[config.mk]
export PLATFORM = asap7
export DESIGN_NAME = alu_arbiter_flat
export DESIGN_NICKNAME = d
export VERILOG_FILES = /design/src/rtl/alu_arbiter_if.sv /design/src/rtl/alu_arbiter.sv /design/src/flat_wrapper.sv
export SDC_FILE = /design/constraint.sdc
export NUM_CORES = 1
export LEC_CHECK = 0
export BUFFER_PORTS_ARGS = -buffer_cell BUFx2_ASAP7_75t_R
export CAP_MARGIN = 20
export CORE_MARGIN = 1.2
export CORE_UTILIZATION = 55
export CORNER = TC
export CTS_CLUSTER_DIAMETER = 20
export DETAILED_ROUTE_END_ITERATION = 10
export GPL_ROUTABILITY_DRIVEN = 0
export PLACE_DENSITY = 0.87
export SYNTH_ARGS = -nofsm -noshare
export SYNTH_HDL_FRONTEND = slang
export SYNTH_SLANG_ARGS = --single-unit
[constraint.sdc]
# times in ps, capacitances in fF
create_clock -name clk -period 734 [get_ports clk]
set_input_delay 73.4 -clock clk [delete_from_list [all_inputs] [get_ports clk]]
set_output_delay 73.4 -clock clk [all_outputs]
set_load 2 [all_outputs]
[src/rtl/alu_arbiter_if.sv]
// Bundle of requester, response and shared-ALU signals for alu_arbiter.
// master = environment (requesters, response sinks, ALU core); slave = arbiter.
interface alu_arbiter_if;
  logic        req0_valid, req1_valid;
  logic        req0_ready, req1_ready;
  logic [6:0]  req0_opcode, req1_opcode;
  logic [2:0]  req0_funct3, req1_funct3;
  logic        req0_funct7_5, req1_funct7_5;
  logic [63:0] req0_a, req0_b, req1_a, req1_b;

  logic        rsp0_valid, rsp1_valid;
  logic        rsp0_ready, rsp1_ready;
  logic [63:0] rsp0_result, rsp1_result;
  logic        rsp0_zero, rsp1_zero;

  logic [6:0]  alu_opcode;
  logic [2:0]  alu_funct3;
  logic        alu_funct7_5;
  logic [63:0] alu_a, alu_b;
  logic [63:0] alu_result;
  logic        alu_zero;

  logic        busy;
  logic        grant_id;
  logic [15:0] ops_done;

  modport master (
    output req0_valid, req1_valid, req0_opcode, req1_opcode,
           req0_funct3, req1_funct3, req0_funct7_5, req1_funct7_5,
           req0_a, req0_b, req1_a, req1_b,
           rsp0_ready, rsp1_ready, alu_result, alu_zero,
    input  req0_ready, req1_ready, rsp0_valid, rsp1_valid,
           rsp0_result, rsp1_result, rsp0_zero, rsp1_zero,
           alu_opcode, alu_funct3, alu_funct7_5, alu_a, alu_b,
           busy, grant_id, ops_done
  );

  modport slave (
    input  req0_valid, req1_valid, req0_opcode, req1_opcode,
           req0_funct3, req1_funct3, req0_funct7_5, req1_funct7_5,
           req0_a, req0_b, req1_a, req1_b,
           rsp0_ready, rsp1_ready, alu_result, alu_zero,
    output req0_ready, req1_ready, rsp0_valid, rsp1_valid,
           rsp0_result, rsp1_result, rsp0_zero, rsp1_zero,
           alu_opcode, alu_funct3, alu_funct7_5, alu_a, alu_b,
           busy, grant_id, ops_done
  );
endinterface

[src/rtl/alu_arbiter.sv]
// Two-requester round-robin arbiter sharing one combinational ALU core.
// One operation in flight: IDLE (accept) -> EXEC (ALU settles) -> RESP (hold until taken).
module alu_arbiter (
  input  logic         clk,
  input  logic         rst_n,
  alu_arbiter_if.slave bus
);

  typedef enum logic [1:0] {IDLE, EXEC, RESP} state_t;

  state_t      state;
  logic        rr_ptr;
  logic        grant_q;
  logic [15:0] ops_cnt;

  logic [6:0]  opcode_q;
  logic [2:0]  funct3_q;
  logic        funct7_5_q;
  logic [63:0] a_q, b_q;

  logic [63:0] rsp0_result_q, rsp1_result_q;
  logic        rsp0_zero_q, rsp1_zero_q;
  logic        rsp0_valid_q, rsp1_valid_q;

  logic        pick;
  logic        accept;
  logic        rsp_taken;

  // NOTE: every signal written in always_comb gets a default first so no path leaves it unassigned (no latch).
  always_comb begin
    pick = rr_ptr;
    if (bus.req0_valid && !bus.req1_valid) pick = 1'b0;
    else if (!bus.req0_valid && bus.req1_valid) pick = 1'b1;
  end

  // Ready is gated with rst_n so it reads zero while reset is held.
  assign accept         = rst_n && (state == IDLE) && (bus.req0_valid || bus.req1_valid);
  assign bus.req0_ready = accept && !pick;
  assign bus.req1_ready = accept && pick;
  assign rsp_taken      = grant_q ? bus.rsp1_ready : bus.rsp0_ready;

  // NOTE: sequential state uses non-blocking assignments so all registers update together at the edge.
  always_ff @(posedge clk or negedge rst_n) begin
    if (!rst_n) begin
      state         <= IDLE;
      rr_ptr        <= 1'b0;
      grant_q       <= 1'b0;
      ops_cnt       <= 16'h0000;
      // NOTE: datapath registers are reset too, so a reset leaves every output at a known zero.
      opcode_q      <= '0;
      funct3_q      <= '0;
      funct7_5_q    <= 1'b0;
      a_q           <= '0;
      b_q           <= '0;
      rsp0_result_q <= '0;
      rsp1_result_q <= '0;
      rsp0_zero_q   <= 1'b0;
      rsp1_zero_q   <= 1'b0;
      rsp0_valid_q  <= 1'b0;
      rsp1_valid_q  <= 1'b0;
    end else begin
      case (state)
        IDLE: begin
          if (accept) begin
            grant_q    <= pick;
            opcode_q   <= pick ? bus.req1_opcode   : bus.req0_opcode;
            funct3_q   <= pick ? bus.req1_funct3   : bus.req0_funct3;
            funct7_5_q <= pick ? bus.req1_funct7_5 : bus.req0_funct7_5;
            a_q        <= pick ? bus.req1_a        : bus.req0_a;
            b_q        <= pick ? bus.req1_b        : bus.req0_b;
            state      <= EXEC;
          end
        end
        EXEC: begin
          if (grant_q) begin
            rsp1_result_q <= bus.alu_result;
            rsp1_zero_q   <= bus.alu_zero;
            rsp1_valid_q  <= 1'b1;
          end else begin
            rsp0_result_q <= bus.alu_result;
            rsp0_zero_q   <= bus.alu_zero;
            rsp0_valid_q  <= 1'b1;
          end
          state <= RESP;
        end
        RESP: begin
          if (rsp_taken) begin
            rsp0_valid_q <= 1'b0;
            rsp1_valid_q <= 1'b0;
            rr_ptr       <= ~grant_q;
            ops_cnt      <= ops_cnt + 16'h0001;
            state        <= IDLE;
          end
        end
        default: state <= IDLE;
      endcase
    end
  end

  assign bus.alu_opcode   = opcode_q;
  assign bus.alu_funct3   = funct3_q;
  assign bus.alu_funct7_5 = funct7_5_q;
  assign bus.alu_a        = a_q;
  assign bus.alu_b        = b_q;

  assign bus.rsp0_valid   = rsp0_valid_q;
  assign bus.rsp1_valid   = rsp1_valid_q;
  assign bus.rsp0_result  = rsp0_result_q;
  assign bus.rsp1_result  = rsp1_result_q;
  assign bus.rsp0_zero    = rsp0_zero_q;
  assign bus.rsp1_zero    = rsp1_zero_q;

  assign bus.busy         = (state != IDLE);
  assign bus.grant_id     = grant_q;
  assign bus.ops_done     = ops_cnt;

endmodule

[src/flat_wrapper.sv]
// flat-port wrapper written by rule: the top's interface ports become plain ports
module alu_arbiter_flat 
  (clk, rst_n, bus_req0_valid, bus_req1_valid, bus_req0_opcode, bus_req1_opcode, bus_req0_funct3, bus_req1_funct3, bus_req0_funct7_5, bus_req1_funct7_5, bus_req0_a, bus_req0_b, bus_req1_a, bus_req1_b, bus_rsp0_ready, bus_rsp1_ready, bus_alu_result, bus_alu_zero, bus_req0_ready, bus_req1_ready, bus_rsp0_valid, bus_rsp1_valid, bus_rsp0_result, bus_rsp1_result, bus_rsp0_zero, bus_rsp1_zero, bus_alu_opcode, bus_alu_funct3, bus_alu_funct7_5, bus_alu_a, bus_alu_b, bus_busy, bus_grant_id, bus_ops_done);
  alu_arbiter_if bus_i ();
  input  logic clk;
  input  logic rst_n;
  input wire logic [$bits(bus_i.req0_valid)-1:0] bus_req0_valid;
  input wire logic [$bits(bus_i.req1_valid)-1:0] bus_req1_valid;
  input wire logic [$bits(bus_i.req0_opcode)-1:0] bus_req0_opcode;
  input wire logic [$bits(bus_i.req1_opcode)-1:0] bus_req1_opcode;
  input wire logic [$bits(bus_i.req0_funct3)-1:0] bus_req0_funct3;
  input wire logic [$bits(bus_i.req1_funct3)-1:0] bus_req1_funct3;
  input wire logic [$bits(bus_i.req0_funct7_5)-1:0] bus_req0_funct7_5;
  input wire logic [$bits(bus_i.req1_funct7_5)-1:0] bus_req1_funct7_5;
  input wire logic [$bits(bus_i.req0_a)-1:0] bus_req0_a;
  input wire logic [$bits(bus_i.req0_b)-1:0] bus_req0_b;
  input wire logic [$bits(bus_i.req1_a)-1:0] bus_req1_a;
  input wire logic [$bits(bus_i.req1_b)-1:0] bus_req1_b;
  input wire logic [$bits(bus_i.rsp0_ready)-1:0] bus_rsp0_ready;
  input wire logic [$bits(bus_i.rsp1_ready)-1:0] bus_rsp1_ready;
  input wire logic [$bits(bus_i.alu_result)-1:0] bus_alu_result;
  input wire logic [$bits(bus_i.alu_zero)-1:0] bus_alu_zero;
  output wire logic [$bits(bus_i.req0_ready)-1:0] bus_req0_ready;
  output wire logic [$bits(bus_i.req1_ready)-1:0] bus_req1_ready;
  output wire logic [$bits(bus_i.rsp0_valid)-1:0] bus_rsp0_valid;
  output wire logic [$bits(bus_i.rsp1_valid)-1:0] bus_rsp1_valid;
  output wire logic [$bits(bus_i.rsp0_result)-1:0] bus_rsp0_result;
  output wire logic [$bits(bus_i.rsp1_result)-1:0] bus_rsp1_result;
  output wire logic [$bits(bus_i.rsp0_zero)-1:0] bus_rsp0_zero;
  output wire logic [$bits(bus_i.rsp1_zero)-1:0] bus_rsp1_zero;
  output wire logic [$bits(bus_i.alu_opcode)-1:0] bus_alu_opcode;
  output wire logic [$bits(bus_i.alu_funct3)-1:0] bus_alu_funct3;
  output wire logic [$bits(bus_i.alu_funct7_5)-1:0] bus_alu_funct7_5;
  output wire logic [$bits(bus_i.alu_a)-1:0] bus_alu_a;
  output wire logic [$bits(bus_i.alu_b)-1:0] bus_alu_b;
  output wire logic [$bits(bus_i.busy)-1:0] bus_busy;
  output wire logic [$bits(bus_i.grant_id)-1:0] bus_grant_id;
  output wire logic [$bits(bus_i.ops_done)-1:0] bus_ops_done;
  assign bus_i.req0_valid = bus_req0_valid;
  assign bus_i.req1_valid = bus_req1_valid;
  assign bus_i.req0_opcode = bus_req0_opcode;
  assign bus_i.req1_opcode = bus_req1_opcode;
  assign bus_i.req0_funct3 = bus_req0_funct3;
  assign bus_i.req1_funct3 = bus_req1_funct3;
  assign bus_i.req0_funct7_5 = bus_req0_funct7_5;
  assign bus_i.req1_funct7_5 = bus_req1_funct7_5;
  assign bus_i.req0_a = bus_req0_a;
  assign bus_i.req0_b = bus_req0_b;
  assign bus_i.req1_a = bus_req1_a;
  assign bus_i.req1_b = bus_req1_b;
  assign bus_i.rsp0_ready = bus_rsp0_ready;
  assign bus_i.rsp1_ready = bus_rsp1_ready;
  assign bus_i.alu_result = bus_alu_result;
  assign bus_i.alu_zero = bus_alu_zero;
  assign bus_req0_ready = bus_i.req0_ready;
  assign bus_req1_ready = bus_i.req1_ready;
  assign bus_rsp0_valid = bus_i.rsp0_valid;
  assign bus_rsp1_valid = bus_i.rsp1_valid;
  assign bus_rsp0_result = bus_i.rsp0_result;
  assign bus_rsp1_result = bus_i.rsp1_result;
  assign bus_rsp0_zero = bus_i.rsp0_zero;
  assign bus_rsp1_zero = bus_i.rsp1_zero;
  assign bus_alu_opcode = bus_i.alu_opcode;
  assign bus_alu_funct3 = bus_i.alu_funct3;
  assign bus_alu_funct7_5 = bus_i.alu_funct7_5;
  assign bus_alu_a = bus_i.alu_a;
  assign bus_alu_b = bus_i.alu_b;
  assign bus_busy = bus_i.busy;
  assign bus_grant_id = bus_i.grant_id;
  assign bus_ops_done = bus_i.ops_done;
  alu_arbiter u_core (.clk(clk), .rst_n(rst_n), .bus(bus_i));
endmodule
==> results of run 1 <==
-- final cells by class --
cell class | instances | area (um^2) | area share (%)
flip-flops and latches | 291 | 110 | 40.5
multi-input cells | 740 | 74.7 | 27.4
repair buffers | 655 | 48.4 | 17.8
inverters | 297 | 13.1 | 4.80
tie cells | 291 | 12.7 | 4.68
clock buffers | 59 | 8.82 | 3.24
well taps | 142 | 4.14 | 1.52
clock inverters | 2 | 0.146 | 0.0536
-- power by group --
part	internal [mW]	total [mW]	leakage (nW)	switching (mW)
Sequential	0.774	0.843	51.5	0.0693
Clock	0.224	0.393	11.8	0.168
Combinational	0.520	1.12	125	0.596
Total	1.52	2.35	189	0.834
-- flip-flops by register name, summed over array words and instances (netlist names), 2 cells and up --
signal	flops
u_core.state	2
u_core.bus.rsp1_result	64
u_core.bus.alu_a	64
u_core.bus.ops_done	16
u_core.bus.alu_funct3	3
u_core.bus.rsp0_result	64
u_core.bus.alu_opcode	7
u_core.bus.alu_b	64
-- per-stage QoR --
step,total power [mW],instances
global placement,1.94,2411
CTS,2.34,2476
floorplan,1.60,1715
global route,2.42,2477
detailed placement,1.96,2411
finish,2.35,2477
-- cells in the mapped netlist --
cell type	number	area share, %
NOR2x1	2	0.085
NAND2x2	1	0.071
AND2x2	210	8.9
OR3x1	4	0.17
OR4x1	9	0.44
OAI21x1	2	0.11
INVx3	1	0.035
AND4x1	4	0.20
OAI22x1	1	0.071
BUFx3	1	0.042
NAND2x1	2	0.085
BUFx2	74	2.6
DFFASRHQNx1	291	53
AOI21x1	2	0.11
XNOR2x2	15	1.2
INVx1	296	6.3
XNOR2x1	1	0.085
BUFx12f	1	0.13
AND5x1	1	0.056
OA22x2	139	9.8
OR5x1	3	0.17
OA211x2	1	0.056
MAJx2	2	0.13
AND3x1	69	2.9
TIEHIx1	1	0.021
BUFx6f	20	1.4
AO21x1	272	12
-- worst register-to-register path, stage delays in order, from the launching register on --
cell and delay [ps]:
DFFASRHQNx1 82, INVx1 22, AND3x1 27, BUFx3 70, INVx2 159, AO21x1 104
-- logic make-up after synthesis --
group                      Yosys count  synth area share, %
AOI/OAI and AO/OA                  417                 21.7
buffers and inverters              393                 10.5
and+or+nand+nor                    305                 13.1
DFF                                291                 53.4
xor gates and xnor gates            16                 1.25
adders and majority gates            2                0.127
other                                1               0.0212
-- metal layers --
| metal | global-route usage [%] | share of wire, % | up-vias |
|---|---|---|---|
| M2 | 31.1 | 27 | 8919 |
| M3 | 28.8 | 45 | 1991 |
| M5 | 7.38 | 8.5 | 6 |
| M6 | 0 | 0 | 2 |
| M1 | - | - | 6054 |
| M7 | 0 | 0 | - |
| M4 | 9.52 | 20 | 450 |
-- how the worst min path moves through the flow --
| stage | to | cells past startpoint |
|---|---|---|
| finish | u_core.bus.rsp1_result[61] | 3 |
| CTS | u_core.bus.rsp1_result[61] | 3 |
| global placement | u_core.bus.rsp1_valid | 1 |
| global route | u_core.bus.rsp1_result[7] | 3 |
| floorplan | u_core.bus.alu_a[0] | 0 |
| detailed placement | u_core.bus.rsp1_valid | 1 |
==> metrics.md, run 1 <==
| Metric | Value |
|---|---|
| Clk Tree Root Cell | `BUFx4` |
| Largest net degree at the start of global routing | `between 100 and 150` |
| Fillers | `approximately 1700` |
| Hold Path Class | `in -> reg` |
| Sink Count | `a little under 300` |
| DR vias | `roughly 17000` |
| Crit path capture | `bus_req1_ready` |
| Starting density of the core | `approximately 56%` |
| Setup crit start | `u_core.state[0]` |
| Yosys warns | `1` |
| Vert. Die Dim | `around 22 um` |
| Synth cell types | `27` |
| Period utilization | `68.7%` |
| Max-slew headroom | `-4.56%` |
| Post-Place Cell Area | `around 260 um^2` |
| Clk slew on worst S/H paths | `between 15 and 20 ps` |
| Diodes inserted | `0` |
| Min-delay src | `bus_alu_result[61]` |
| Area Growth Syn to Fin | `31.7%` |
| Layout Skew | `about 7.4 ps` |
| Routed vias/inst | `about 7` |
| Final std cell area, no fill | `between 200 and 300 um^2` |
| Cts repair resizes | `0` |
| Final hold viol count | `0` |
| Slew Limit Fails | `23` |
| Slowest CP cell | `DFFASRHQNx1` |
| Worst-Skew Late Latency | `between 90 and 100 ps` |
| Total global-route track usage | `between 10% and 20%` |
| Dpl hpwl | `~4700 um` |
| Max clock buf depth | `3` |
| Final Setup Violations | `0` |
| Pre-antenna DRT Iters | `4` |
| Worst-path cell chain | `OA211x2, NAND2x2, INVx4, AND2x2, BUFx2` |
| Unrepaired setup endpoints after global routing | `no` |
| Crit end category | `output port` |
| Buf/Inv on CP | `2` |
| I/O pins | `640` |
| Drt wl/cell | `2.54 um` |
| H-tree depth | `2` |
| Die ar. | `approximately 470 um^2` |
| Worst-margin pin slew | `approximately 330 ps` |
| Share of layout cells above drive strength 1 | `between 40% and 50%` |
| WL M3 | `approximately 2800 um` |
| Critical path startpoint category | `register` |
| Final core utilization | `between 70% and 80%` |
| Fin crit period | `~500 ps` |
| Flops & latches, synth | `roughly 290` |
| Pre-CTS setup slack | `316 ps` |
| Final wirelength | `between 6000 and 7000 um` |
| Hold Slack | `7.09 ps` |
| Setup TNS Final | `0 ps` |
| Final net count | `2661` |
| Number of global-route vias before repair | `16000` |
| Total grt overflow | `0` |
| Leakage power | `~190 nW` |
| Syn Std Cell Area | `approximately 210 um^2` |
| Worst r2r path cells | `5` |
| FF-to-FF End | `u_core.bus.rsp0_result[53]` |
| Average footprint of a synthesized cell | `0.145 um^2` |
| R2r setup slk | `263 ps` |
| Commonest cells after routing, fill and taps aside | `BUFx2 (655), INVx1 (294), DFFASRHQNx1 (291), TIEHIx1 (291), AO21x1 (272)` |
| Final WS setup | `about 230 ps` |
| Core ar. | `approximately 370 um^2` |
| Crit-path max FO | `70` |
| Remaining DRCs | `0` |
| Failing checks | `max-slew violations` |
| Worst EP required | `approximately 660 ps` |
| Initial drt markers | `436` |
| Post-Syn Instances | `between 1000 and 1500` |
| First-pass GRT wire length | `9270 um` |
| Power Dens Cells | `about 8600 mW/mm^2` |
| Largest stage delay, worst path | `slightly above 80 ps` |
| IO buf count | `~640` |
| Total of max-cap violations | `0` |
| Crit path max-delay family | `flip-flops` |
| Crit path DAT | `around 430 ps` |
| WL M2 | `around 1700 um` |
| Rows | `71` |
| Status | `finished, violations left` |
| Post-route ant nets | `0` |
| Sequential share of the synthesized area | `53.4%` |
| RR Startpoint | `u_core.state[0]` |
| Hold Buf Count CTS | `4` |
| CTS tree | `done` |
| Die W | `~22 um` |
| Critical path depth in cells | `5` |
| Setup Buffers After CTS | `0` |
| Peak VDD IR | `between 0.003 and 0.004 V` |
| Kind of critical path | `reg -> out` |
| Commonest non-fill, non-tap cell in the layout | `BUFx2` |
| Total CTS buffers | `36` |
| M4 wire length | `approximately 1200 um` |
| Achievable Freq | `just under 2000 MHz` |
(Power assumes the default switching activity.)
==> run 2, diff against run 1 <==
CORE_UTILIZATION = 51   (was 55)
PLACE_DENSITY = 0.82   (was 0.87)
clock period = 500 ps   (was 734 ps; I/O delays follow)
==> run 2 against run 1 <==
The run now ends clean. Sequential cell count unchanged. Design area grew 13%. Combinational power increased by 71%. Cell count grew 19%. Critical path depth unchanged. Sequential share of layout area fell by 4.5 points. Setup slack worse by 190 ps. Non-clock buffer count rose by 455. Register-to-register slack got worse by 190 ps. Die area increased by 7.0%. First-iteration DRC count increased by 7.6%.
==> metrics.md, run 2 (synthesis gave the netlist of run 1 again) <==
| Metric | Value |
|---|---|
| I/O pins | `640 (unchanged)` |
| Worst-margin pin slew | `204 ps (-131 ps)` |
| Commonest non-fill, non-tap cell in the layout | `BUFx2` |
| Total grt overflow | `0 (unchanged)` |
| Max clock buf depth | `3 (unchanged)` |
| Final net count | `3117 (+17%)` |
| Total global-route track usage | `16.8% (+1.4 points)` |
| Slew Limit Fails | `0 (-100%)` |
| Hold Path Class | `in -> reg` |
| Power, Total | `3.75 mW (+60%)` |
| Pre-antenna DRT Iters | `4 (unchanged)` |
| First-pass GRT wire length | `10700 um (+15%)` |
| Post-route ant nets | `0 (unchanged)` |
| Die ar. | `508 um^2 (+7.0%)` |
| Sink Count | `291 (unchanged)` |
| Largest stage delay, worst path | `84 ps (+2 ps)` |
| Die W | `22.5 um (+3.4%)` |
| Vert. Die Dim | `22.5 um (+3.4%)` |
| Worst EP required | `450 ps (-211 ps)` |
| Final Setup Violations | `0 (unchanged)` |
| Achievable Freq | `between 2000 and 2500 MHz` |
| Post-Place Cell Area | `264 um^2 (+0.41%)` |
| Total CTS buffers | `36 (unchanged)` |
| Final WS setup | `40.3 ps (-189 ps)` |
| Critical path startpoint category | `register` |
| Clk Tree Root Cell | `BUFx4` |
| Dpl hpwl | `4760 um (+1.7%)` |
| Leakage power | `222 nW (+18%)` |
| Drt wl/cell | `2.57 um (+1.1%)` |
| Routed vias/inst | `6.93 (-1.5%)` |
| Share of layout cells above drive strength 1 | `55.3% (+8.7 points)` |
| Peak VDD IR | `0.00380 V (+13%)` |
| Slowest CP cell | `DFFASRHQNx1` |
| Diodes inserted | `0 (unchanged)` |
| Fin crit period | `460 ps` |
| Worst-path cell chain | `OA211x2, NAND2x2, INVx5, AND2x2, BUFx2` |
| Crit path max-delay family | `simple AND/OR/NAND/NOR gates` |
| Pre-CTS setup slack | `112 ps (-204 ps)` |
| Largest net degree at the start of global routing | `86 (-39%)` |
| Worst-Skew Late Latency | `99 ps (about the same)` |
| Final std cell area, no fill | `306 um^2 (+13%)` |
| Power Dens Cells | `12300 mW/mm^2 (+42%)` |
| Period utilization | `between 90% and 100%` |
| IO buf count | `639 (unchanged)` |
| Layout Skew | `6.75 ps (-0.606 ps)` |
| Final wirelength | `7560 um (+20%)` |
| Rows | `74 (+4.2%)` |
| Unrepaired setup endpoints after global routing | `no` |
| Commonest cells after routing, fill and taps aside | `BUFx2 (1098), INVx1 (294), DFFASRHQNx1 (291), TIEHIx1 (291), AO21x1 (272)` |
| Total of max-cap violations | `0 (unchanged)` |
| Max-slew headroom | `36.3% (+41 points)` |
| Crit path DAT | `410 ps (-21 ps)` |
| Clk slew on worst S/H paths | `16 ps (about the same)` |
| Status | `finished, final reports clean` |
| Remaining DRCs | `0 (unchanged)` |
| Area Growth Syn to Fin | `48.2%` |
| DR vias | `20400 (+17%)` |
| Buf/Inv on CP | `2 (unchanged)` |
| Kind of critical path | `reg -> out` |
| Crit end category | `output port` |
| Setup TNS Final | `0 ps (unchanged)` |
| Core ar. | `401 um^2 (+8.3%)` |
| CTS tree | `done` |
| Number of global-route vias before repair | `18800 (+18%)` |
| H-tree depth | `2 (unchanged)` |
| Starting density of the core | `51.5% (-4.3 points)` |
| Final hold viol count | `0 (unchanged)` |
| Crit-path max FO | `35 (-50%)` |
| Initial drt markers | `469 (+7.6%)` |
==> run 2: changes by cell type in the layout (fill, tap and decap cells not counted) <==
cell and change:
INVx4 -1, BUFx2 +443, NAND2x1 +1, BUFx10 -4, BUFx6f +4, BUFx8 +7
INVx5 +1, BUFx3 +6
==> run 2: worst paths after layout <==
check | start | to | slack, ps | depth (start not counted)
setup / recovery | u_core.state[0] | bus_req1_ready | 40 | 5
hold / removal | bus_alu_result[48] | u_core.bus.rsp0_result[48] | 7 | 4
setup reg to reg | u_core.state[0] | u_core.bus.alu_a[6] | 72 | 6
hold reg to reg | u_core.bus.rsp0_valid | u_core.bus.rsp0_valid | 58 | 1
max in group asynchronous | rst_n | u_core.bus.alu_b[3] | 281 | 5
min in group asynchronous | rst_n | u_core.bus.rsp1_result[47] | 8 | 4
==> run 2: what timing repair did <==
action,in CTS,in global routing
setup endpoints to repair,0,1
setup buffers,0,0
hold buffers,412,39
endpoints found under the hold margin,334,40
==> run 2: metal layers <==
layer	wire, um	vias up	track usage, %
M7	0	-	0
M6	10	0	0
M5	623	5	7.63
M4	1430	543	8.80
M3	3610	2599	34.1
M2	1890	10300	32.4
M1	-	6968	-
==> run 2: cell type report <==
class | instances | area (um^2)
clock inverter | 2 | 0.146
clock buffer | 60 | 9.11
sequential | 291 | 110
fill | 1519 | 95.0
tie | 291 | 12.7
inverter | 297 | 13.1
tap | 148 | 4.32
timing repair buffer | 1110 | 81.9
multi-input combinational | 741 | 74.8
==> run 2: through the flow <==
stage | util [%] | instances | hold WS (ps)
after floorplan | - | 1715 | 28.8
after global placement | 65.8 | 2426 | 57.3
after detailed placement | 65.8 | 2426 | 57.3
after CTS | 75.6 | 2900 | 0.0495
after global routing | 76.3 | 2940 | -0.438
final | 76.3 | 2940 | 6.61
==> run 2: power breakdown <==
| group | total, mW | internal (mW) | switching [mW] | leakage [nW] |
|---|---|---|---|---|
| Clock | 0.593 | 0.341 | 0.252 | 12.2 |
| Combinational | 1.91 | 0.928 | 0.985 | 158 |
| Sequential | 1.25 | 1.14 | 0.112 | 51.5 |
==> run 2: worst register-to-register path: stages, from the launching register on <==
cell         delay [ps]
DFFASRHQNx1          84
OA211x2              62
NAND2x2              44
INVx5                44
BUFx6f               57
OA22x2              108
BUFx2                21
